This design was run with a modified .lib file in place of the original IHP SG13G2 PDK's. Gate delays, capacitances and power were changed (see the excerpt below), so these are not the results of the original IHP SG13G2. The PDK's .lef, .gds and wire RC files are unchanged.

File: src/rtl/count_seq_monitor_pkg.sv
// Shared types and constants for the counter sequence monitor:
// event codes, FSM encoding and event-record sizing.
package count_mon_pkg;

  localparam int EVT_CODE_W = 2;

  typedef enum logic [1:0] {
    EVT_WRAP    = 2'd0,
    EVT_RESTART = 2'd1,
    EVT_SKIP    = 2'd2,
    EVT_HOLD    = 2'd3
  } evt_code_e;

  typedef enum logic {
    ST_IDLE  = 1'b0,
    ST_TRACK = 1'b1
  } mon_state_e;

  // An event record is {code, sampled value}.
  function automatic int evt_rec_w(input int width);
    return EVT_CODE_W + width;
  endfunction

endpackage

File: src/rtl/count_seq_monitor_if.sv
// Observation and event-drain bundle of the counter sequence monitor.
interface count_seq_monitor_if #(
  parameter int WIDTH = 4,
  parameter int CNT_W = 8
);
  logic [WIDTH-1:0] q_in;
  logic             q_valid;
  logic             evt_valid;
  logic             evt_ready;
  logic [1:0]       evt_code;
  logic [WIDTH-1:0] evt_value;
  logic [CNT_W-1:0] wrap_count;
  logic [CNT_W-1:0] err_count;
  logic             overflow;
  logic             locked;

  modport master (
    output q_in, q_valid, evt_ready,
    input  evt_valid, evt_code, evt_value, wrap_count, err_count, overflow, locked
  );

  modport slave (
    input  q_in, q_valid, evt_ready,
    output evt_valid, evt_code, evt_value, wrap_count, err_count, overflow, locked
  );
endinterface

File: src/rtl/count_seq_monitor_evt_fifo.sv
// Synchronous event FIFO with a registered head that holds its last value
// while empty; a push is accepted when full only if a pop happens alongside.
module evt_fifo #(
  parameter int DW    = 6,
  parameter int DEPTH = 4
) (
  input  logic          clk,
  input  logic          rst,
  input  logic          i_push,
  input  logic [DW-1:0] i_din,
  input  logic          i_ready,
  output logic          o_valid,
  output logic [DW-1:0] o_dout,
  output logic          o_full
);
  localparam int AW = $clog2(DEPTH);

  logic [DW-1:0] r_mem [DEPTH];
  logic [AW-1:0] r_rd_ptr;
  logic [AW-1:0] r_wr_ptr;
  logic [AW:0]   r_count;
  logic [DW-1:0] r_dout;
  logic          w_empty;
  logic          w_pop;
  logic          w_push;
  logic [AW-1:0] w_rd_nxt;
  logic [DW-1:0] w_dout_nxt;

  assign w_empty  = (r_count == (AW+1)'(0));
  assign o_full   = (r_count == (AW+1)'(DEPTH));
  assign w_pop    = ~w_empty & i_ready;
  assign w_push   = i_push & (~o_full | w_pop);
  assign w_rd_nxt = r_rd_ptr + AW'(1);
  assign o_valid  = ~w_empty;
  assign o_dout   = r_dout;

  // Next head: the following entry on pop, the incoming event when it lands first.
  always_comb begin
    w_dout_nxt = r_dout;
    if (w_pop) begin
      if (r_count > (AW+1)'(1)) begin
        w_dout_nxt = r_mem[w_rd_nxt];
      end else if (w_push) begin
        w_dout_nxt = i_din;
      end else begin
        w_dout_nxt = r_dout;
      end
    end else if (w_empty && w_push) begin
      w_dout_nxt = i_din;
    end else begin
      w_dout_nxt = r_dout;
    end
  end

  always_ff @(posedge clk or negedge rst) begin
    if (!rst) begin
      for (int i = 0; i < DEPTH; i++) begin
        r_mem[i] <= {DW{1'b0}};
      end
      r_rd_ptr <= {AW{1'b0}};
      r_wr_ptr <= {AW{1'b0}};
      r_count  <= {(AW+1){1'b0}};
      r_dout   <= {DW{1'b0}};
    end else begin
      if (w_push) begin
        r_mem[r_wr_ptr] <= i_din;
        r_wr_ptr        <= r_wr_ptr + AW'(1);
      end
      if (w_pop) begin
        r_rd_ptr <= w_rd_nxt;
      end
      case ({w_push, w_pop})
        2'b10:   r_count <= r_count + (AW+1)'(1);
        2'b01:   r_count <= r_count - (AW+1)'(1);
        default: r_count <= r_count;
      endcase
      r_dout <= w_dout_nxt;
    end
  end
endmodule

File: src/rtl/count_seq_monitor.sv
// Checks an up-counter's output for continuity, classifies each discontinuity
// and queues event records plus saturating wrap/skip tallies.
module count_seq_monitor
  import count_mon_pkg::*;
#(
  parameter int WIDTH = 4,
  parameter int CNT_W = 8,
  parameter int DEPTH = 4
) (
  input logic clk,
  input logic rst,
  count_seq_monitor_if.slave bus
);
  localparam int DW = evt_rec_w(WIDTH);
  localparam logic [WIDTH-1:0] MAX_Q = {WIDTH{1'b1}};
  localparam logic [CNT_W-1:0] SAT_C = {CNT_W{1'b1}};

  mon_state_e       r_state;
  mon_state_e       w_state_nxt;
  logic [WIDTH-1:0] r_prev;
  logic [CNT_W-1:0] r_wrap_cnt;
  logic [CNT_W-1:0] r_err_cnt;
  logic             r_overflow;
  logic             w_evt_push;
  evt_code_e        w_evt_code;
  logic             w_fifo_full;
  logic             w_fifo_valid;
  logic [DW-1:0]    w_fifo_dout;
  logic             w_drop;

  always_ff @(posedge clk or negedge rst) begin
    if (!rst) begin
      r_state <= ST_IDLE;
    end else begin
      r_state <= w_state_nxt;
    end
  end

  always_comb begin
    w_state_nxt = r_state;
    case (r_state)
      ST_IDLE:  w_state_nxt = bus.q_valid ? ST_TRACK : ST_IDLE;
      ST_TRACK: w_state_nxt = ST_TRACK;
      default:  w_state_nxt = ST_IDLE;
    endcase
  end

  // RESTART is tested before HOLD so a repeated zero reads as an upstream reset.
  always_comb begin
    w_evt_push = 1'b0;
    w_evt_code = EVT_WRAP;
    if (bus.q_valid && (r_state == ST_TRACK)) begin
      if ((bus.q_in == r_prev + WIDTH'(1)) && (r_prev != MAX_Q)) begin
        w_evt_push = 1'b0;
      end else if ((r_prev == MAX_Q) && (bus.q_in == {WIDTH{1'b0}})) begin
        w_evt_push = 1'b1;
        w_evt_code = EVT_WRAP;
      end else if (bus.q_in == {WIDTH{1'b0}}) begin
        w_evt_push = 1'b1;
        w_evt_code = EVT_RESTART;
      end else if (bus.q_in == r_prev) begin
        w_evt_push = 1'b1;
        w_evt_code = EVT_HOLD;
      end else begin
        w_evt_push = 1'b1;
        w_evt_code = EVT_SKIP;
      end
    end else begin
      w_evt_push = 1'b0;
    end
  end

  assign w_drop = w_evt_push & w_fifo_full & ~(w_fifo_valid & bus.evt_ready);

  always_ff @(posedge clk or negedge rst) begin
    if (!rst) begin
      r_prev     <= {WIDTH{1'b0}};
      r_wrap_cnt <= {CNT_W{1'b0}};
      r_err_cnt  <= {CNT_W{1'b0}};
      r_overflow <= 1'b0;
    end else begin
      if (bus.q_valid) begin
        r_prev <= bus.q_in;
      end
      if (w_evt_push && (w_evt_code == EVT_WRAP) && (r_wrap_cnt != SAT_C)) begin
        r_wrap_cnt <= r_wrap_cnt + CNT_W'(1);
      end
      if (w_evt_push && (w_evt_code == EVT_SKIP) && (r_err_cnt != SAT_C)) begin
        r_err_cnt <= r_err_cnt + CNT_W'(1);
      end
      if (w_drop) begin
        r_overflow <= 1'b1;
      end
    end
  end

  evt_fifo #(
    .DW    (DW),
    .DEPTH (DEPTH)
  ) u_evt_fifo (
    .clk     (clk),
    .rst     (rst),
    .i_push  (w_evt_push),
    .i_din   ({w_evt_code, bus.q_in}),
    .i_ready (bus.evt_ready),
    .o_valid (w_fifo_valid),
    .o_dout  (w_fifo_dout),
    .o_full  (w_fifo_full)
  );

  assign bus.evt_valid  = w_fifo_valid;
  assign bus.evt_code   = w_fifo_dout[DW-1 -: 2];
  assign bus.evt_value  = w_fifo_dout[WIDTH-1:0];
  assign bus.wrap_count = r_wrap_cnt;
  assign bus.err_count  = r_err_cnt;
  assign bus.overflow   = r_overflow;
  assign bus.locked     = (r_state == ST_TRACK);
endmodule

File: src/flat_wrapper.sv
// flat-port wrapper written by rule: the top's interface ports become plain ports
module count_seq_monitor_flat import count_mon_pkg::*;
#(
  parameter int WIDTH = 4,
  parameter int CNT_W = 8,
  parameter int DEPTH = 4
)
  (clk, rst, bus_q_in, bus_q_valid, bus_evt_ready, bus_evt_valid, bus_evt_code, bus_evt_value, bus_wrap_count, bus_err_count, bus_overflow, bus_locked);
  count_seq_monitor_if #(.WIDTH(WIDTH), .CNT_W(CNT_W)) bus_i ();
  input logic clk;
  input logic rst;
  input wire logic [$bits(bus_i.q_in)-1:0] bus_q_in;
  input wire logic [$bits(bus_i.q_valid)-1:0] bus_q_valid;
  input wire logic [$bits(bus_i.evt_ready)-1:0] bus_evt_ready;
  output wire logic [$bits(bus_i.evt_valid)-1:0] bus_evt_valid;
  output wire logic [$bits(bus_i.evt_code)-1:0] bus_evt_code;
  output wire logic [$bits(bus_i.evt_value)-1:0] bus_evt_value;
  output wire logic [$bits(bus_i.wrap_count)-1:0] bus_wrap_count;
  output wire logic [$bits(bus_i.err_count)-1:0] bus_err_count;
  output wire logic [$bits(bus_i.overflow)-1:0] bus_overflow;
  output wire logic [$bits(bus_i.locked)-1:0] bus_locked;
  assign bus_i.q_in = bus_q_in;
  assign bus_i.q_valid = bus_q_valid;
  assign bus_i.evt_ready = bus_evt_ready;
  assign bus_evt_valid = bus_i.evt_valid;
  assign bus_evt_code = bus_i.evt_code;
  assign bus_evt_value = bus_i.evt_value;
  assign bus_wrap_count = bus_i.wrap_count;
  assign bus_err_count = bus_i.err_count;
  assign bus_overflow = bus_i.overflow;
  assign bus_locked = bus_i.locked;
  count_seq_monitor #(.WIDTH(WIDTH), .CNT_W(CNT_W), .DEPTH(DEPTH)) u_core (.clk(clk), .rst(rst), .bus(bus_i));
endmodule
File: config.mk
export PLATFORM = ihp-sg13g2
export DESIGN_NAME = count_seq_monitor_flat
export DESIGN_NICKNAME = d
export VERILOG_FILES = /design/src/rtl/count_seq_monitor_pkg.sv /design/src/rtl/count_seq_monitor_if.sv /design/src/rtl/count_seq_monitor_evt_fifo.sv /design/src/rtl/count_seq_monitor.sv /design/src/flat_wrapper.sv
export SDC_FILE = /design/constraint.sdc
export NUM_CORES = 1
export LEC_CHECK = 0
export BUFFER_PORTS_ARGS = -buffer_cell sg13g2_buf_2
export CELL_PAD_IN_SITES_DETAIL_PLACEMENT = 0
export CELL_PAD_IN_SITES_GLOBAL_PLACEMENT = 2
export CORE_ASPECT_RATIO = 0.9
export CORE_MARGIN = 25
export CORE_UTILIZATION = 25
export CTS_CLUSTER_SIZE = 5
export DETAILED_ROUTE_END_ITERATION = 6
export GPL_TIMING_DRIVEN = 1
export LIB_FILES = /design/modified/sg13g2_stdcell_typ_1p20V_25C.lib
export PLACE_DENSITY = 0.6
export SLEW_MARGIN = 20
export SYNTH_ARGS = -nofsm -noshare
export SYNTH_HDL_FRONTEND = slang
export SYNTH_HIERARCHICAL = 1
export SYNTH_SLANG_ARGS = --single-unit
export TNS_END_PERCENT = 20
File: constraint.sdc
create_clock -name clk -period 2.5 [get_ports clk]
set_input_delay 0.5 -clock clk [delete_from_list [all_inputs] [get_ports clk]]
set_output_delay 0.5 -clock clk [all_outputs]
set_load 0.1 [all_outputs]
File: ihp-sg13g2_excerpts/config.mk
# Some lines of ihp-sg13g2/config.mk
# The design's config.mk overrides what is set with ?=.
export DONT_USE_CELLS += \
sg13g2_lgcp_1 \
sg13g2_sighold \
sg13g2_slgcp_1 \
sg13g2_dfrbp_2
export IO_PLACER_V ?= Metal2
export IO_PLACER_H ?= Metal3
export CORE_MARGIN ?= 17.5
export PLACE_DENSITY ?= 0.65
export MIN_ROUTING_LAYER    ?= Metal2
export MAX_ROUTING_LAYER    ?= Metal5
File: ihp-sg13g2_excerpts/tech.lef
# Some lines of ihp-sg13g2/lef/sg13g2_tech.lef
LAYER Metal2
  TYPE ROUTING ;
  DIRECTION VERTICAL ;
  PITCH 0.48 ;
  WIDTH 0.20 ;
END Metal2
LAYER Metal3
  TYPE ROUTING ;
  DIRECTION HORIZONTAL ;
  PITCH 0.42 ;
  WIDTH 0.20 ;
END Metal3
LAYER Metal4
  TYPE ROUTING ;
  DIRECTION VERTICAL ;
  PITCH 0.48 ;
  WIDTH 0.20 ;
END Metal4
LAYER Metal5
  TYPE ROUTING ;
  DIRECTION HORIZONTAL ;
  PITCH 0.42 ;
  WIDTH 0.20 ;
END Metal5
# Some lines of ihp-sg13g2/lef/sg13g2_stdcell.lef
SITE CoreSite
  CLASS CORE ;
  SIZE 0.48 BY 3.78 ;
END CoreSite
File: ihp-sg13g2_excerpts/setRC.tcl
# Some lines of ihp-sg13g2/setRC.tcl
# kohm/um and pF/um, for estimates until the routed wires are extracted.
set_layer_rc -layer Metal2 -resistance 2.53519E-03 -capacitance 1.69121E-04
set_layer_rc -layer Metal3 -resistance 1.54329E-03 -capacitance 1.82832E-04
set_layer_rc -layer Metal4 -resistance 6.31424E-04 -capacitance 1.66454E-04
set_layer_rc -layer Metal5 -resistance 6.84051E-04 -capacitance 8.57431E-05
set_wire_rc -signal -resistance 2.07259E-03 -capacitance 1.73072E-04
set_wire_rc -clock -resistance 2.48603E-03 -capacitance 1.44812E-04
File: ihp-sg13g2_excerpts/modified/cells.lib
/* modified .lib: these are not the original PDK's values */
/* Excerpt of the modified library that the flow read. It holds, for a selection of cell families,
   the type with the most instances after synthesis of run 1. It also covers part of the worst setup
   path after synthesis of run 1. Delay tables are given for some arcs of that path, cut to the rows
   and columns near its slews and loads. Of an arc's conditions, only those that set its delay on
   the path are kept. The other tables are samples, cut to their first index points. Other cells,
   attributes and tables are omitted. */
/* /design/modified/sg13g2_stdcell_typ_1p20V_25C.lib (modified) */
library (sg13g2_stdcell_typ_1p20V_25C) {
  delay_model : table_lookup;
  capacitive_load_unit (1,pf);
  leakage_power_unit : "1pW";
  time_unit : "1ns";
  voltage_unit : "1V";
  nom_voltage : 1.2;
  power_lut_template (POWER_7x7ds1) {
    variable_1 : input_transition_time;
    variable_2 : total_output_net_capacitance;
  }
  lu_table_template (TIMING_DELAY_7x7ds1) {
    variable_1 : input_net_transition;
    variable_2 : total_output_net_capacitance;
  }
  power_lut_template (passive_POWER_7x1ds1) {
    variable_1 : input_transition_time;
  }
  cell (sg13g2_a21o_1) {
    area : 12.7008;
    pin (X) {
      direction : "output";
      function : "((A1*A2)+B1)";
      max_capacitance : 0.3;
      timing () {
        related_pin : "B1";
        timing_sense : positive_unate;
        timing_type : combinational;
        when : "(A1 * !A2)";
        cell_fall (TIMING_DELAY_7x7ds1) {
          index_1 ("0.0186, 0.0966, 0.174");
          index_2 ("0.001, 0.0234, 0.039");
          values ( \
            "0.1289, 0.221297, 0.272702", \
            "0.175246, 0.268175, 0.320035", \
            "0.209006, 0.304107, 0.356243" \
          );
        }
      }
    }
    pin (A1) {
      direction : "input";
      capacitance : 0.00241865;
    }
    pin (A2) {
      direction : "input";
      capacitance : 0.00249853;
    }
    pin (B1) {
      direction : "input";
      capacitance : 0.00234215;
    }
  }
  cell (sg13g2_a21oi_1) {
    area : 9.072;
    cell_leakage_power : 80.1339;
    pin (Y) {
      direction : "output";
      function : "!((A1*A2)+B1)";
      max_capacitance : 0.3;
    }
    pin (A1) {
      direction : "input";
      capacitance : 0.00268239;
    }
    pin (A2) {
      direction : "input";
      capacitance : 0.00271405;
    }
    pin (B1) {
      direction : "input";
      capacitance : 0.00256168;
    }
  }
  cell (sg13g2_and2_1) {
    area : 9.072;
    cell_leakage_power : 88.0704;
    pin (X) {
      direction : "output";
      function : "(A*B)";
      max_capacitance : 0.3;
      timing () {
        related_pin : "A";
        timing_sense : positive_unate;
        timing_type : combinational;
        cell_rise (TIMING_DELAY_7x7ds1) {
          index_1 ("0.0186, 0.0966");
          index_2 ("0.001, 0.0234, 0.039");
          values ( \
            "0.0755791, 0.153993, 0.203815", \
            "0.112275, 0.191799, 0.241534" \
          );
        }
      }
    }
    pin (A) {
      direction : "input";
      capacitance : 0.00213575;
    }
    pin (B) {
      direction : "input";
      capacitance : 0.00213034;
    }
  }
  cell (sg13g2_buf_2) {
    area : 9.072;
    cell_leakage_power : 88.957;
    pin (X) {
      direction : "output";
      function : "A";
      max_capacitance : 0.6;
      timing () {
        related_pin : "A";
        timing_sense : positive_unate;
        timing_type : combinational;
        cell_fall (TIMING_DELAY_7x7ds1) {
          index_1 ("0.0966, 0.174, 0.3294");
          index_2 ("0.001, 0.0468");
          values ( \
            "0.0875958, 0.144134", \
            "0.109064, 0.167316", \
            "0.139351, 0.201885" \
          );
        }
      }
    }
    pin (A) {
      direction : "input";
      capacitance : 0.00275022;
    }
  }
  cell (sg13g2_dfrbpq_1) {
    area : 48.9888;
    cell_leakage_power : 234.837;
    pin (Q) {
      direction : "output";
      function : "IQ";
      max_capacitance : 0.3;
      timing () {
        related_pin : "CLK";
        timing_sense : non_unate;
        timing_type : rising_edge;
        cell_rise (TIMING_DELAY_7x7ds1) {
          index_1 ("0.0186, 0.0966");
          index_2 ("0.001, 0.0234");
          values ( \
            "0.123486, 0.175029", \
            "0.153168, 0.205165" \
          );
        }
      }
    }
    pin (CLK) {
      direction : "input";
      capacitance : 0.00221574;
      internal_power () {
        rise_power (passive_POWER_7x1ds1) {
          index_1 ("0.0186, 0.0966");
          values ( \
            "0.0086165, 0.00831519" \
          );
        }
      }
    }
    pin (D) {
      direction : "input";
      capacitance : 0.0011357;
    }
    pin (RESET_B) {
      direction : "input";
      capacitance : 0.00406933;
    }
    ff (IQ,IQN) {
      clear : "RESET_B'";
      clocked_on : "CLK";
      next_state : "D";
    }
  }
  cell (sg13g2_inv_1) {
    area : 5.4432;
    cell_leakage_power : 42.2121;
    pin (Y) {
      direction : "output";
      function : "!(A)";
      max_capacitance : 0.3;
    }
    pin (A) {
      direction : "input";
      capacitance : 0.00321154;
    }
  }
  cell (sg13g2_inv_2) {
    area : 7.2576;
    pin (Y) {
      direction : "output";
      function : "!(A)";
      max_capacitance : 0.6;
      timing () {
        related_pin : "A";
        timing_sense : negative_unate;
        timing_type : combinational;
        cell_fall (TIMING_DELAY_7x7ds1) {
          index_1 ("0.0966, 0.174, 0.3294");
          index_2 ("0.001, 0.0468");
          values ( \
            "0.0410617, 0.140699", \
            "0.0515546, 0.181428", \
            "0.0647194, 0.242251" \
          );
        }
      }
    }
    pin (A) {
      direction : "input";
      capacitance : 0.00635587;
    }
  }
  cell (sg13g2_mux2_1) {
    area : 18.144;
    cell_leakage_power : 150.267;
    pin (X) {
      direction : "output";
      function : "(!S*A0)+(S*A1)";
      max_capacitance : 0.3;
      timing () {
        related_pin : "S";
        timing_sense : negative_unate;
        timing_type : combinational;
        when : "(A0 * !A1)";
        cell_rise (TIMING_DELAY_7x7ds1) {
          index_1 ("0.0186, 0.0966");
          index_2 ("0.001, 0.0234, 0.039");
          values ( \
            "0.152542, 0.243941, 0.301603", \
            "0.196499, 0.288036, 0.345716" \
          );
        }
      }
      internal_power () {
        related_pin : "S";
        rise_power (POWER_7x7ds1) {
          index_1 ("0.0186, 0.0966");
          index_2 ("0.001, 0.0234, 0.039");
          values ( \
            "0.0126167, 0.0131457, 0.013184", \
            "0.0124897, 0.012992, 0.0130731" \
          );
        }
      }
    }
    pin (A0) {
      direction : "input";
      capacitance : 0.0025303;
    }
    pin (A1) {
      direction : "input";
      capacitance : 0.002625;
    }
    pin (S) {
      direction : "input";
      capacitance : 0.00459578;
    }
  }
  cell (sg13g2_nand2_1) {
    area : 7.2576;
    cell_leakage_power : 49.5598;
    pin (Y) {
      direction : "output";
      function : "!(A*B)";
      max_capacitance : 0.3;
      timing () {
        related_pin : "A";
        timing_sense : negative_unate;
        timing_type : combinational;
        cell_rise (TIMING_DELAY_7x7ds1) {
          index_1 ("0.0186, 0.0966, 0.174");
          index_2 ("0.001, 0.0234");
          values ( \
            "0.029079, 0.111181", \
            "0.0559432, 0.165777", \
            "0.0693495, 0.209034" \
          );
        }
      }
    }
    pin (A) {
      direction : "input";
      capacitance : 0.0023376;
    }
    pin (B) {
      direction : "input";
      capacitance : 0.00241228;
    }
  }
  cell (sg13g2_nor2_1) {
    area : 7.2576;
    cell_leakage_power : 51.4126;
    pin (Y) {
      direction : "output";
      function : "!(A+B)";
      max_capacitance : 0.3;
      timing () {
        related_pin : "B";
        timing_sense : negative_unate;
        timing_type : combinational;
        cell_rise (TIMING_DELAY_7x7ds1) {
          index_1 ("0.0186, 0.0966, 0.174");
          index_2 ("0.0234, 0.039");
          values ( \
            "0.137665, 0.211541", \
            "0.166614, 0.240572", \
            "0.193888, 0.268902" \
          );
        }
      }
    }
    pin (A) {
      direction : "input";
      capacitance : 0.00270621;
    }
    pin (B) {
      direction : "input";
      capacitance : 0.00259796;
    }
  }
  cell (sg13g2_o21ai_1) {
    area : 9.072;
    cell_leakage_power : 101.312;
    pin (Y) {
      direction : "output";
      function : "!((A1+A2)*B1)";
      max_capacitance : 0.3;
      timing () {
        related_pin : "A1";
        timing_sense : negative_unate;
        timing_type : combinational;
        cell_rise (TIMING_DELAY_7x7ds1) {
          index_1 ("0.0186, 0.0966");
          index_2 ("0.001, 0.0234, 0.039");
          values ( \
            "0.0621626, 0.207973, 0.307815", \
            "0.0886739, 0.23811, 0.338215" \
          );
        }
      }
    }
    pin (A1) {
      direction : "input";
      capacitance : 0.00313554;
    }
    pin (A2) {
      direction : "input";
      capacitance : 0.00310676;
    }
    pin (B1) {
      direction : "input";
      capacitance : 0.00298496;
    }
  }
  cell (sg13g2_or3_1) {
    area : 12.7008;
    cell_leakage_power : 92.6615;
    pin (X) {
      direction : "output";
      function : "(A+B+C)";
      max_capacitance : 0.3;
      timing () {
        related_pin : "C";
        timing_sense : positive_unate;
        timing_type : combinational;
        cell_fall (TIMING_DELAY_7x7ds1) {
          index_1 ("0.0186, 0.0966");
          index_2 ("0.001, 0.0234");
          values ( \
            "0.147558, 0.245442", \
            "0.18511, 0.283846" \
          );
        }
      }
    }
    pin (A) {
      direction : "input";
      capacitance : 0.00290554;
    }
    pin (B) {
      direction : "input";
      capacitance : 0.00283095;
    }
    pin (C) {
      direction : "input";
      capacitance : 0.00269145;
    }
  }
  cell (sg13g2_xnor2_1) {
    area : 14.5152;
    cell_leakage_power : 103.227;
    pin (Y) {
      direction : "output";
      function : "!(A^B)";
      max_capacitance : 0.3;
      internal_power () {
        related_pin : "B";
        rise_power (POWER_7x7ds1) {
          index_1 ("0.0186, 0.0966");
          index_2 ("0.001, 0.0234, 0.039");
          values ( \
            "0.00676146, 0.00673336, 0.00657996", \
            "0.00647485, 0.00660885, 0.00657629" \
          );
        }
      }
    }
    pin (A) {
      direction : "input";
      capacitance : 0.00427256;
    }
    pin (B) {
      direction : "input";
      capacitance : 0.00386712;
    }
  }
  cell (sg13g2_xor2_1) {
    area : 14.5152;
    pin (X) {
      direction : "output";
      function : "(A^B)";
      max_capacitance : 0.3;
      timing () {
        related_pin : "A";
        timing_sense : positive_unate;
        timing_type : combinational;
        when : "!B";
        cell_fall (TIMING_DELAY_7x7ds1) {
          index_1 ("0.0186, 0.0966, 0.174");
          index_2 ("0.001, 0.0234, 0.039");
          values ( \
            "0.100805, 0.171568, 0.212295", \
            "0.134069, 0.205998, 0.246927", \
            "0.156426, 0.230348, 0.271559" \
          );
        }
      }
    }
    pin (A) {
      direction : "input";
      capacitance : 0.00436641;
    }
    pin (B) {
      direction : "input";
      capacitance : 0.00390306;
    }
  }
}
Results with the modified .lib:
[Word-level counts from Yosys, hierarchy flattened]
Index checks and enable logic that the tools add are counted.
Storage, ports and cells
  bits in registers: 59
Cells by class
  muxes and demuxes: 20
  bitwise operators: 11
  reductions and logical operators: 15
  equal/unequal tests: 11
  $lt $le $gt $ge: 4
  $add $sub $neg: 7
Operator list (number)
  two-way mux 6 bit: 7
  bitwise mux 24 bit: 1
  adder 8 x 1 -> 8 bit, second input constant: 2
  != test 8 bit, second input constant: 2
  binary-select mux 6 bit (select 2 bit): 1
  demux 6 bit (select 2 bit): 1
  logical AND 1 bit: 9
  equality test 4 bit: 2
  two-way mux 2 bit: 4
  greater-or-equal comparator 3 bit, second input constant: 2
  NOT 2 -> 3 bit: 2
  case mux 3 bit (2 select lines): 1
  adder 2 x 1 -> 2 bit, second input constant: 2
  adder 4 x 1 -> 4 bit, second input constant: 1
  AND 1 bit: 4
  equality test 2 bit, second input constant: 2
  equality test 4 bit, second input constant: 1
  logical NOT 4 bit: 1
  two-way mux 1 bit: 4
  != test 4 bit, second input constant: 1
  NOT 1 bit: 4
  nonzero test 2 bit: 2
  adder 3 x 1 -> 3 bit, second input constant: 1
  equality test 3 bit, second input constant: 1
  10 further kinds: 10

[Longest topological paths before layout]
Gate-level depths: netlist of run 1.
  depth in word-level cells: 9
  gate-level depth with buffers: 11
  mapped depth without buffers: 8

[Modules after synthesis]
Netlist of run 1, hierarchy kept.
Modules (own cells, without submodules)
  evt_fifo: cells each 128, sequential area each 1812.6 um^2, area an instance 3187.9 um^2, instances 1
  count_seq_monitor: cells each 125, sequential area each 1077.8 um^2, area an instance 2148.2 um^2, instances 1

[Worst setup path after synthesis of run 1]
Ideal clock, no wire load.
  kind: in2reg
  start: input bus_q_in[2]
  end: register u_core/u_evt_fifo/r_mem[5] in the netlist's numbering
  library setup time: 0.095 ns
  arrival: 1.858 ns
  path slack: 0.547 ns
  cell stages on the path: 11
  path buffers: 3
  data required time: 2.405 ns
  cell sequence: xor2_1 > a21oi_1 > a221oi_1 > buf_2 > nor2_1 > inv_2 > a21o_1 > buf_4 > or3_1 > buf_4 > mux2_1
On the way
  elaborated cells on any way between the ends: 12
  classes of those cells: eq/ne: 1; mux: 7; bitwise: 1; reduce/logical: 3
RTL lines
  start: declaration: RTL line flat_wrapper.sv:12  | input wire logic [$bits(bus_i.q_in)-1:0] bus_q_in;
  equality test 4 bit: RTL line count_seq_monitor.sv:53  | if ((bus.q_in == r_prev + WIDTH'(1)) && (r_prev != MAX_Q)) begin
  logical AND 1 bit: RTL line count_seq_monitor.sv:53
  two-way mux 1 bit: RTL line count_seq_monitor.sv:53
  two-way mux 1 bit: RTL line count_seq_monitor.sv:52  | if (bus.q_valid && (r_state == ST_TRACK)) begin
  via u_core.w_evt_push: RTL line count_seq_monitor.sv:24  | logic w_evt_push;
  AND 1 bit: RTL line count_seq_monitor_evt_fifo.sv:32  | assign w_push = i_push & (~o_full | w_pop);
  end signal: indexed assignment: RTL line count_seq_monitor_evt_fifo.sv:58  | r_mem[i] <= {DW{1'b0}};
  end signal: indexed assignment: RTL line count_seq_monitor_evt_fifo.sv:66  | r_mem[r_wr_ptr] <= i_din;
  end: declaration: RTL line count_seq_monitor_evt_fifo.sv:18  | logic [DW-1:0] r_mem [DEPTH];
The timed path passes the listed nets, and every way through them passes these cells.
A chain may end at the register's enable or synchronous reset.

[Worst setup path in the final report of run 1]
  start: input bus_q_in[2]
  end: register u_core/u_evt_fifo/r_mem[10] in the netlist's numbering
Same word-level chain as after synthesis.

[The excerpt's cells in the synthesized netlist of run 1]
Cells by type
  dfrbpq_1: number 59, area of all instances 2890.3 um^2
  mux2_1: number 42, area of all instances 762.0 um^2
  nor2_1: number 15, area of all instances 108.9 um^2
  inv_1: number 14, area of all instances 76.2 um^2
  xnor2_1: number 12, area of all instances 174.2 um^2
  nand2_1: number 11, area of all instances 79.8 um^2
  xor2_1: number 7, area of all instances 101.6 um^2
  a21oi_1: number 7, area of all instances 63.5 um^2
  o21ai_1: number 6, area of all instances 54.4 um^2
  and2_1: number 5, area of all instances 45.4 um^2
  buf_2: number 5, area of all instances 45.4 um^2
  a21o_1: number 3, area of all instances 38.1 um^2
  or3_1: number 2, area of all instances 25.4 um^2
  inv_2: number 1, area of all instances 7.3 um^2
  other types (18): number 64, area of all instances 863.6 um^2
  total: number 253, area of all instances 5336.1 um^2

[Cell delays on the worst setup path before layout of run 1]
Ideal clock, no wire load.
Start of the path
  kind: in2reg
  arrival at the input port: 0.5000 ns
Arcs
  xor2_1: timing arc A -> X, edge in and out fall -> fall, slew at the input 0.0000 ns, load capacitance 0.0025 pF, arc delay 0.0976 ns
  a21oi_1: timing arc B1 -> Y, edge in and out fall -> rise, slew at the input 0.0511 ns, load capacitance 0.0027 pF, arc delay 0.0945 ns
  a221oi_1: timing arc A2 -> Y, edge in and out rise -> fall, slew at the input 0.0787 ns, load capacitance 0.0027 pF, arc delay 0.1267 ns
  buf_2: timing arc A -> X, edge in and out fall -> fall, slew at the input 0.1068 ns, load capacitance 0.0292 pF, arc delay 0.1254 ns
  nor2_1: timing arc B -> Y, edge in and out fall -> rise, slew at the input 0.0525 ns, load capacitance 0.0264 pF, arc delay 0.1646 ns
  inv_2: timing arc A -> Y, edge in and out rise -> fall, slew at the input 0.2034 ns, load capacitance 0.0124 pF, arc delay 0.0886 ns
  a21o_1: timing arc B1 -> X, edge in and out fall -> fall, slew at the input 0.0650 ns, load capacitance 0.0037 pF, arc delay 0.1678 ns
  buf_4: timing arc A -> X, edge in and out fall -> fall, slew at the input 0.0432 ns, load capacitance 0.0238 pF, arc delay 0.0811 ns
  or3_1: timing arc C -> X, edge in and out fall -> fall, slew at the input 0.0303 ns, load capacitance 0.0037 pF, arc delay 0.1651 ns
  buf_4: timing arc A -> X, edge in and out fall -> fall, slew at the input 0.0478 ns, load capacitance 0.0273 pF, arc delay 0.0853 ns
  mux2_1: timing arc S -> X, edge in and out fall -> rise, slew at the input 0.0327 ns, load capacitance 0.0011 pF, arc delay 0.1610 ns
End of the path
  arrival: 1.8577 ns
  data required time: 2.4051 ns
  path slack: 0.5474 ns

Results with the modified .lib:
==> metrics.cfg, run 1 <==
[pwr]
pwr-share-clk_pct = 37.9
power.leakage_uw = 0.4128
internal_power_uw = 3297
ir_drop_uv = 3340
powerDensity_mw_per_mm2 = 688.9
pwr-share-seq_pct = 34.6
p_sw_share_pct = 26.04
power_uw = 4458
p_switching_uw = 1161
comb_power_share_pct = 27.5

[routing]
drc_errors = 0
dr.pass1.iters = 4
num_vias = 2041
routed_wl_um = 9764
drt_iter0_markers = 94
drtAntennaViolNets = 0
wire_per_inst_um = 30.70
drt-vias-per-instance = 6.418

[worst_setup_path]
startpoint = bus_q_in[2]
worstPathMaxFanout = 8
r2r_start = u_core/r_prev[1]$_DFFE_PN0P_
critPathArrivalTime_ns = 2.27
cp-end-kind = flop
critPathKind = input port to flop
cp_data_required_time_ns = 2.66
cp-start-kind = input port

[logic_synthesis]
avgSynthCellArea_um2 = 21.09
ys_warn_count = 5
syn_inst = 253
ys_seq_area_share_pct = 54.17
yosysUniqueCellTypes = 32
synth_ff_type = dfrbpq_1
syn_area_mm2 = 0.005336
ys_ff_latch = 59
syn_nets = 261

[global_routing]
grt_antenna_before_repair = 0
grt_pass1_wl_um = 15600
grt.total_usage_pct = 3.627
overflow = 0
grt_max_degree = 17
grt_pass1_vias = 2262

[worst_hold_path]
min_from = u_core/bus.wrap_count[3]$_DFFE_PN0P_
hold_class = flop to flop

[timing]
skew_ns = 0.01017
hold_violations = 0
slew_viol_final = 0
clock.fmax_mhz = 474.5
finalCritPeriodShare_pct = 84.30
grt_setup_unrepaired = false
setup_viol = 0
post-route-min-period_ns = 2.107
fin_tns_setup_ns = 0
worst_pin_slew_ns = 0.5164
drv_fanout = 1
slew_headroom_pct = 79.40
setup_ws_ns = 0.3926

[finish]
fin_util_pct = 31.06
final_common_cell = dfrbpq_1
fillers = 1353
final_cell_mix = dfrbpq_1, mux2_1, buf_2
final_cell_area_mm2 = 0.006472
final_nets = 323
antennaDiodeCount = 0
drive_gt1_share_pct = 18.24
area_delta_synth_final_pct = 21.29

[cts]
ctsRootBufferMaster = buf_8
postCtsSetupRepairBufs = 0
htree_levels = 4
ctsHoldBuffers = 0
cts_resized = 0
insertion_delay_ns = 0.27
cts.sink_count = 59
clk_pin_slew_ns = 0.02
numCtsBuffers = 17
cts_tree = built
clk_path_buf_depth = 2

[placed_design]
port_buffers = 32
pre_cts_ws_ns = 0.07362
hpwlAfterDp_um = 7298
place_area_mm2 = 0.005686
gp_congestion = 0.4751

[run_status]
outcome = finished, violations left
violations = max-fanout violations

[floorplan]
dieArea_mm2 = 0.03847
core_mm2 = 0.02084
std_cell_rows = 36
tap_cells = 0
die_y_um = 188.6
io_pins = 33
initial_utilization_pct = 25.61
dieWidth_um = 204

[run]
cap_viol_max_count = 0

stage by stage:
| step | std cells | hold slack [ns] |
|---|---|---|
| global route | 318 | 0.2582 |
| global placement | 296 | 0.2313 |
| floorplan | 253 | 0.2488 |
| CTS | 318 | 0.2453 |
| finish | 318 | 0.2440 |
| detailed placement | 296 | 0.2392 |
worst paths after layout:
kind	end	slack, ns	cells past startpoint
setup / recovery	u_core/u_evt_fifo/r_mem[10]$_DFFE_PN0P_	0.39	10
min in group asynchronous	u_core/bus.err_count[6]$_DFFE_PN0P_	0.41	1
max in group asynchronous	u_core/u_evt_fifo/o_dout[2]$_DFFE_PN0P_	1.49	4
hold reg to reg	u_core/bus.wrap_count[3]$_DFFE_PN0P_	0.24	1
setup reg to reg	u_core/u_evt_fifo/r_mem[4]$_DFFE_PN0P_	0.44	8
hold / removal	u_core/bus.wrap_count[3]$_DFFE_PN0P_	0.24	1
sequential cells by signal (all words and copies together) (netlist names):
register	cells
u_core/bus.err_count	8
u_core/r_prev	4
u_core/u_evt_fifo/r_count	3
u_core/u_evt_fifo/r_mem	24
u_core/bus.wrap_count	8
u_core/u_evt_fifo/o_dout	6
u_core/u_evt_fifo/r_rd_ptr	2
u_core/bus.locked	1
u_core/u_evt_fifo/r_wr_ptr	2
u_core/bus.overflow	1
routing by layer:
layer | track usage [%] | routed length (um) | up-vias | share of wire [%]
Metal4 | 0 | 44 | 0 | 0.45
Metal3 | 6.547 | 4895 | 12 | 50
Metal5 | 0 | 0 | - | 0
Metal2 | 8.095 | 4824 | 950 | 49
Metal1 | - | - | 1079 | -
final cells by class:
| class | instances | area, um2 | share of cell area (%) |
|---|---|---|---|
| inverters | 15 | 83.46 | 1.290 |
| flip-flops and latches | 59 | 2890 | 44.66 |
| multi-input cells | 171 | 2281 | 35.24 |
| repair buffers | 51 | 431.8 | 6.672 |
| clock buffers | 22 | 785.6 | 12.14 |
synth_stat cells, types with 5 or more instances:
library cell  number  share of area, %
dfrbpq_1          59                54
mux2_1            42                14
nor2_1            15               2.0
inv_1             14               1.4
xnor2_1           12               3.3
nand2_1           11               1.5
nand4_1           10               2.0
nand3_1            9               1.5
nor3_1             8               1.4
a21oi_1            7               1.2
nor2b_1            7               1.2
xor2_1             7               1.9
mux4_1             6               4.3
o21ai_1            6               1.0
and2_1             5              0.85
buf_2              5              0.85
cell families (layout without fill, tap and decap cells):
logic type                count (synthesis)  after routing  share of synthesized area [%]
and+or+nand+nor                          84             84                          15.13
DFF                                      59             59                          54.17
muxes                                    48             48                          18.57
buffers and inverters                    23             88                          3.094
AOI/OAI and AO/OA                        20             20                          3.875
xor gates and xnor gates                 19             19                          5.168
critical path, stage by stage:
cell      delay, ns
buf_2          0.06
buf_1          0.13
xnor2_1        0.16
a21oi_1        0.14
a221oi_1       0.15
nor2_1         0.16
inv_2          0.09
a21o_1         0.28
nor3_2         0.30
mux2_1         0.30
power by group through the flow:
stage	registers, uW	clock network (uW)	logic [uW]
2_1_floorplan	1830	0	694
3_3_place_gp	1550	0	1250
3_5_place_dp	1550	0	1250
4_1_cts	1550	1710	1240
5_1_grt	1580	1750	1300
6_report	1540	1690	1230
(Power assumes the default switching activity.)
==> run 2, diff against run 1 <==
clock period = 2.1 ns   (was 2.5 ns; I/O delays follow)
Results with the modified .lib:
==> run 2 against run 1 <==
The run still ends with max-fanout violations unresolved; clock skew down 0.0063 ns; critical path depth up 1; sequential share of layout area down 0.56 points; sequential cell count unchanged; die area unchanged; first-iteration DRC count down 3.2%; clock power up 18%; global-route usage about the same; worst setup slack worse by 0.069 ns; worst hold slack worse by 0.0047 ns; largest cell class unchanged.
==> metrics.cfg, run 2 (synthesized netlist as in run 1, its figures left out) <==
[global_routing]
grt_pass1_wl_um = 15750  ; +1.0%
grt_max_degree = 17  ; unchanged
overflow = 0  ; unchanged
grt_pass1_vias = 2384  ; +5.4%
grt.total_usage_pct = 3.604  ; -0.023 points
grt_antenna_before_repair = 0  ; unchanged

[routing]
drc_errors = 0  ; unchanged
routed_wl_um = 9914  ; +1.5%
wire_per_inst_um = 30.41  ; -0.96%
num_vias = 2086  ; +2.2%
drt-vias-per-instance = 6.399  ; -0.30%
drtAntennaViolNets = 0  ; unchanged
drt_iter0_markers = 91  ; -3.2%
dr.pass1.iters = 4  ; unchanged

[cts]
cts_tree = built
postCtsSetupRepairBufs = 0  ; unchanged
cts_resized = 0  ; unchanged
htree_levels = 4  ; unchanged
insertion_delay_ns = 0.26  ; about the same
cts.sink_count = 59  ; unchanged
clk_path_buf_depth = 2  ; unchanged
clk_pin_slew_ns = 0.02  ; about the same
ctsHoldBuffers = 0  ; unchanged
ctsRootBufferMaster = buf_8
numCtsBuffers = 17  ; unchanged

[worst_setup_path]
cp-end-kind = flop
critPathArrivalTime_ns = 1.93  ; -0.34 ns
worstPathMaxFanout = 8  ; unchanged
critPathKind = input port to flop
cp_data_required_time_ns = 2.26  ; -0.40 ns
cp-start-kind = input port

[placed_design]
gp_congestion = 0.4759  ; +0.17%
port_buffers = 32  ; unchanged
hpwlAfterDp_um = 7341  ; +0.59%

[run_status]
violations = max-fanout violations
outcome = finished, violations left

[pwr]
pwr-share-clk_pct = 37.5  ; -0.4 points
pwr-share-seq_pct = 34.4  ; -0.2 points
p_sw_share_pct = 25.94  ; -0.096 points
power.leakage_uw = 0.4096  ; -0.78%
ir_drop_uv = 6423  ; +92%
powerDensity_mw_per_mm2 = 813.6  ; +18%
comb_power_share_pct = 28.1  ; +0.6 points
internal_power_uw = 3949  ; +20%
p_switching_uw = 1383  ; +19%

[floorplan]
die_y_um = 188.6  ; unchanged
initial_utilization_pct = 25.61  ; unchanged
core_mm2 = 0.02084  ; unchanged
dieArea_mm2 = 0.03847  ; unchanged
io_pins = 33  ; unchanged
std_cell_rows = 36  ; unchanged
tap_cells = 0  ; unchanged
dieWidth_um = 204  ; unchanged

[finish]
drive_gt1_share_pct = 18.40  ; +0.17 points
final_cell_mix = dfrbpq_1, mux2_1, buf_2
area_delta_synth_final_pct = 22.82
largest_register = u_core/u_evt_fifo/r_mem
final_common_cell = dfrbpq_1
antennaDiodeCount = 0  ; unchanged
largest_reg_flops = 24  ; unchanged
final_nets = 331  ; +2.5%

[timing]
worst_pin_slew_ns = 0.5369  ; +0.02047 ns
grt_setup_unrepaired = false
setup_viol = 0  ; unchanged
fin_tns_setup_ns = 0  ; unchanged
slew_headroom_pct = 78.59  ; -0.82 points
holdWs_ns = 0.2394  ; -0.004686 ns
post-route-min-period_ns = 1.777
slew_viol_final = 0  ; unchanged
clock.fmax_mhz = 562.8
hold_violations = 0  ; unchanged
drv_fanout = 1  ; unchanged
finalCritPeriodShare_pct = 84.61
skew_ns = 0.003833  ; -0.006334 ns

[worst_hold_path]
hold_class = flop to flop

[run]
cap_viol_max_count = 0  ; unchanged

## run 2: cell types whose count changed in the layout (fill, tap and decap cells not counted), sizes merged
cell / delta
buf: +8
## run 2: final timing paths
check | start | end | slack (ns) | cells past startpoint
worst min register to register | u_core/bus.wrap_count[3]$_DFFE_PN0P_ | u_core/bus.wrap_count[3]$_DFFE_PN0P_ | 0.24 | 1
worst max-delay path | bus_q_in[1] | u_core/u_evt_fifo/r_mem[17]$_DFFE_PN0P_ | 0.32 | 11
worst max register to register | u_core/r_prev[0]$_DFFE_PN0P_ | u_core/u_evt_fifo/r_mem[0]$_DFFE_PN0P_ | 0.36 | 9
max in group asynchronous | rst | u_core/u_evt_fifo/r_wr_ptr[1]$_DFFE_PN0P_ | 1.24 | 4
min in group asynchronous | rst | u_core/bus.err_count[2]$_DFFE_PN0P_ | 0.34 | 1
worst min-delay path | u_core/bus.wrap_count[3]$_DFFE_PN0P_ | u_core/bus.wrap_count[3]$_DFFE_PN0P_ | 0.24 | 1
## run 2: layer usage
layer,up-vias,wire length [um],GRT usage (%)
Metal5,-,0,0
Metal4,0,13,0
Metal3,6,5001,6.547
Metal2,978,4899,7.993
Metal1,1102,-,-
## run 2: power groups by stage
stage | combinational, uW | clock, uW | sequential, uW
finish | 1500 | 2000 | 1830
floorplan | 827 | 0 | 2180
global placement | 1520 | 0 | 1840
detailed placement | 1520 | 0 | 1840
CTS | 1520 | 2030 | 1840
global route | 1590 | 2070 | 1880
## run 2: area by class of cell
cell class	instances	area, um2
timing repair buffer	59	513.5
multi-input combinational	171	2281
fill	1370	14280
inverter	15	83.46
clock buffer	22	785.6
sequential	59	2890
## run 2: worst max-delay path, stage by stage
cell,delay (ns)
buf_2,0.07
buf_1,0.16
nor2_1,0.06
a21oi_1,0.11
a221oi_1,0.11
nor2_1,0.14
inv_2,0.06
a21o_1,0.17
buf_1,0.12
nor3_2,0.22
mux2_1,0.29
## run 2: per-stage QoR
| stage | cells | cell area, um2 | power [uW] | setup slack (ns) | utilization, % |
|---|---|---|---|---|---|
| after floorplan | 253 | 5336 | 3005 | 0.2274 | - |
| after global placement | 304 | 5768 | 3357 | 0.1354 | 27.68 |
| after detailed placement | 304 | 5768 | 3361 | 0.06707 | 27.68 |
| after CTS | 326 | 6554 | 5387 | 0.3235 | 31.45 |
| after global routing | 326 | 6554 | 5541 | 0.1850 | 31.45 |
| final | 326 | 6554 | 5332 | 0.3232 | 31.45 |
==> run 3, diff against run 2 <==
PLACE_DENSITY = 0.62   (was 0.6)
clock period = 1.4 ns   (was 2.1 ns; I/O delays follow)
Results with the modified .lib:
==> run 3 against run 2 <==
The flow finishes with violations (max-fanout violations, negative setup slack); final cell count is 9.8% higher; wire length is 3.6% higher; die area stayed put; clock skew is 0.0012 ns higher; non-clock buffer count is 32 higher; largest power group unchanged.
==> metrics.cfg, run 3 (synthesized netlist as in run 1, its figures left out) <==
[run_status]
outcome = finished, violations left
violations = max-fanout violations, negative setup slack

[worst_setup_path]
crit_top_cell = buf_2
crit_chain = buf_1, xnor2_1, a21oi_1, a221oi_1, buf_2, nor2_2, inv_2, a21o_1, buf_2, nor3_2, buf_8, mux2_1
cp_data_required_time_ns = 1.56  ; -0.70 ns
critPathKind = flop to flop
cp_slowest_cell = mux2_1
cp-end-kind = flop
crit_family = buffers and inverters
max_stage_delay_ns = 0.21  ; -0.08 ns
critPathArrivalTime_ns = 1.69  ; -0.24 ns
cp.buffers_inverters = 5  ; +1
cp-start-kind = flop
worstPathMaxFanout = 6  ; -2

[cts]
ctsRootBufferMaster = buf_8
clk_pin_slew_ns = 0.02  ; about the same
htree_levels = 4  ; unchanged
numCtsBuffers = 17  ; unchanged
cts_tree = built
cts.sink_count = 59  ; unchanged
clk_path_buf_depth = 2  ; unchanged
insertion_delay_ns = 0.26  ; about the same

[timing]
grt_setup_unrepaired = true
clock.fmax_mhz = 652.2
slew_headroom_pct = 90.07  ; +11 points
post-route-min-period_ns = 1.533
worst_pin_slew_ns = 0.2490  ; -0.2879 ns
drv_fanout = 1  ; unchanged
slew_viol_final = 0  ; unchanged
skew_ns = 0.005076  ; +0.001242 ns
hold_violations = 0  ; unchanged
setup_ws_ns = -0.1333  ; -0.4566 ns
finalCritPeriodShare_pct = 109.5
setup_viol = 31  ; +31

[global_routing]
grt_pass1_vias = 2390  ; +0.25%
grt_antenna_before_repair = 0  ; unchanged
grt_pass1_wl_um = 16160  ; +2.6%
grt_max_degree = 17  ; unchanged
overflow = 0  ; unchanged
grt.total_usage_pct = 3.677  ; +0.073 points

[finish]
antennaDiodeCount = 0  ; unchanged
final_common_cell = dfrbpq_1
largest_register = u_core/u_evt_fifo/r_mem
largest_reg_flops = 24  ; unchanged
final_cell_area_mm2 = 0.006898  ; +5.3%
fin_cells = 358  ; +9.8%
final_nets = 363  ; +9.7%
drive_gt1_share_pct = 22.91  ; +4.5 points
area_delta_synth_final_pct = 29.28
fillers = 1355  ; -1.1%
final_cell_mix = dfrbpq_1, buf_2, buf_1
fin_util_pct = 33.11  ; +1.7 points

[floorplan]
core_mm2 = 0.02084  ; unchanged
dieWidth_um = 204  ; unchanged
std_cell_rows = 36  ; unchanged
initial_utilization_pct = 25.61  ; unchanged
dieArea_mm2 = 0.03847  ; unchanged
die_y_um = 188.6  ; unchanged
tap_cells = 0  ; unchanged
io_pins = 33  ; unchanged

[routing]
drt_iter0_markers = 104  ; +14%
num_vias = 2168  ; +3.9%
drtAntennaViolNets = 0  ; unchanged
wire_per_inst_um = 28.69  ; -5.7%
wl_metal3_um = 4967  ; -0.68%
dr.pass1.iters = 4  ; unchanged
route.layer.metal2.wl_um = 5236  ; +6.9%
routed_wl_um = 10270  ; +3.6%
drc_errors = 0  ; unchanged
metal4_length_um = 68  ; +420%
drt-vias-per-instance = 6.056  ; -5.4%

[placed_design]
port_buffers = 32  ; unchanged
placed_cells = 332  ; +9.2%
hpwlAfterDp_um = 7621  ; +3.8%
gp_congestion = 0.4827  ; +1.4%
place_area_mm2 = 0.006029  ; +4.5%

[run]
cap_viol_max_count = 0  ; unchanged

[pwr]
ir_drop_uv = 15900  ; +150%
powerDensity_mw_per_mm2 = 1180  ; +45%
power.leakage_uw = 0.4023  ; -1.8%

[worst_hold_path]
hold_class = input port to async pin

## run 3: cell types whose count changed in the layout (fill, tap and decap cells not counted), moves of 3 or more
cell / before / now
buf_1: 28 / 44
buf_2: 34 / 45
buf_8: 2 / 6
nand2_1: 11 / 8
nand2_2: 0 / 3
## run 3: cell type report
class                   instances  area, um2  share of cell area [%]
multi-input cells             171       2299                   33.32
inverters                      15      83.46                   1.210
repair buffers                 91      838.3                   12.15
flip-flops and latches         59       2892                   41.93
clock buffers                  22      785.6                   11.39
## run 3: final timing paths
check / to / from / cells after the start / slack (ns)
max: u_core/u_evt_fifo/r_mem[22]$_DFFE_PN0P_ / u_core/r_prev[2]$_DFFE_PN0P_ / 12 / -0.13
min: u_core/u_evt_fifo/o_dout[1]$_DFFE_PN0P_ / rst / 1 / 0.20
max reg2reg: u_core/u_evt_fifo/r_mem[22]$_DFFE_PN0P_ / u_core/r_prev[2]$_DFFE_PN0P_ / 12 / -0.13
min reg2reg: u_core/bus.wrap_count[3]$_DFFE_PN0P_ / u_core/bus.wrap_count[3]$_DFFE_PN0P_ / 1 / 0.24
max in group asynchronous: u_core/u_evt_fifo/r_wr_ptr[1]$_DFFE_PN0P_ / rst / 3 / 0.77
min in group clk: u_core/bus.wrap_count[3]$_DFFE_PN0P_ / u_core/bus.wrap_count[3]$_DFFE_PN0P_ / 1 / 0.24
## run 3: through the flow
stage,total power (uW),TNS (ns),setup WS [ns],hold WS (ns)
floorplan,4512,-6.187,-0.2439,0.2488
global placement,5131,-9.500,-0.3242,0.2322
detailed placement,5130,-11.01,-0.3360,0.2368
CTS,8197,-3.986,-0.1555,0.1826
global route,8447,-6.020,-0.2252,0.1804
finish,8143,-2.854,-0.1333,0.1980
## run 3: power by group
| part | switching (uW) | internal (uW) |
|---|---|---|
| sequential | 335 | 2420 |
| combinational | 1160 | 1220 |
| clock | 622 | 2380 |
| total | 2120 | 6020 |
## run 3: metal layers
| layer | global-route usage [%] | part of all wire, % | vias up |
|---|---|---|---|
| Metal5 | 0 | 0 | - |
| Metal4 | 0 | 0.66 | 0 |
| Metal3 | 6.467 | 48 | 16 |
| Metal2 | 8.424 | 51 | 987 |
| Metal1 | - | - | 1165 |
## run 3: timing repair
| item | CTS | global route |
|---|---|---|
| hold buffers | 0 | 0 |
| resized for setup | 7 | 7 |
| setup buffers | 6 | 1 |
| pin swaps | 3 | 4 |
| setup endpoints to repair | 36 | 40 |
| hold endpoints to repair | 0 | 0 |
## run 3: worst reg2reg max path, delay by kind of cell (launching register included)
family	cells	stage delay, ns
mux	1	0.21
buf+inv	5	0.43
simple gates	2	0.14
flops	1	0.15
xor+xnor	1	0.12
compound gates	3	0.38
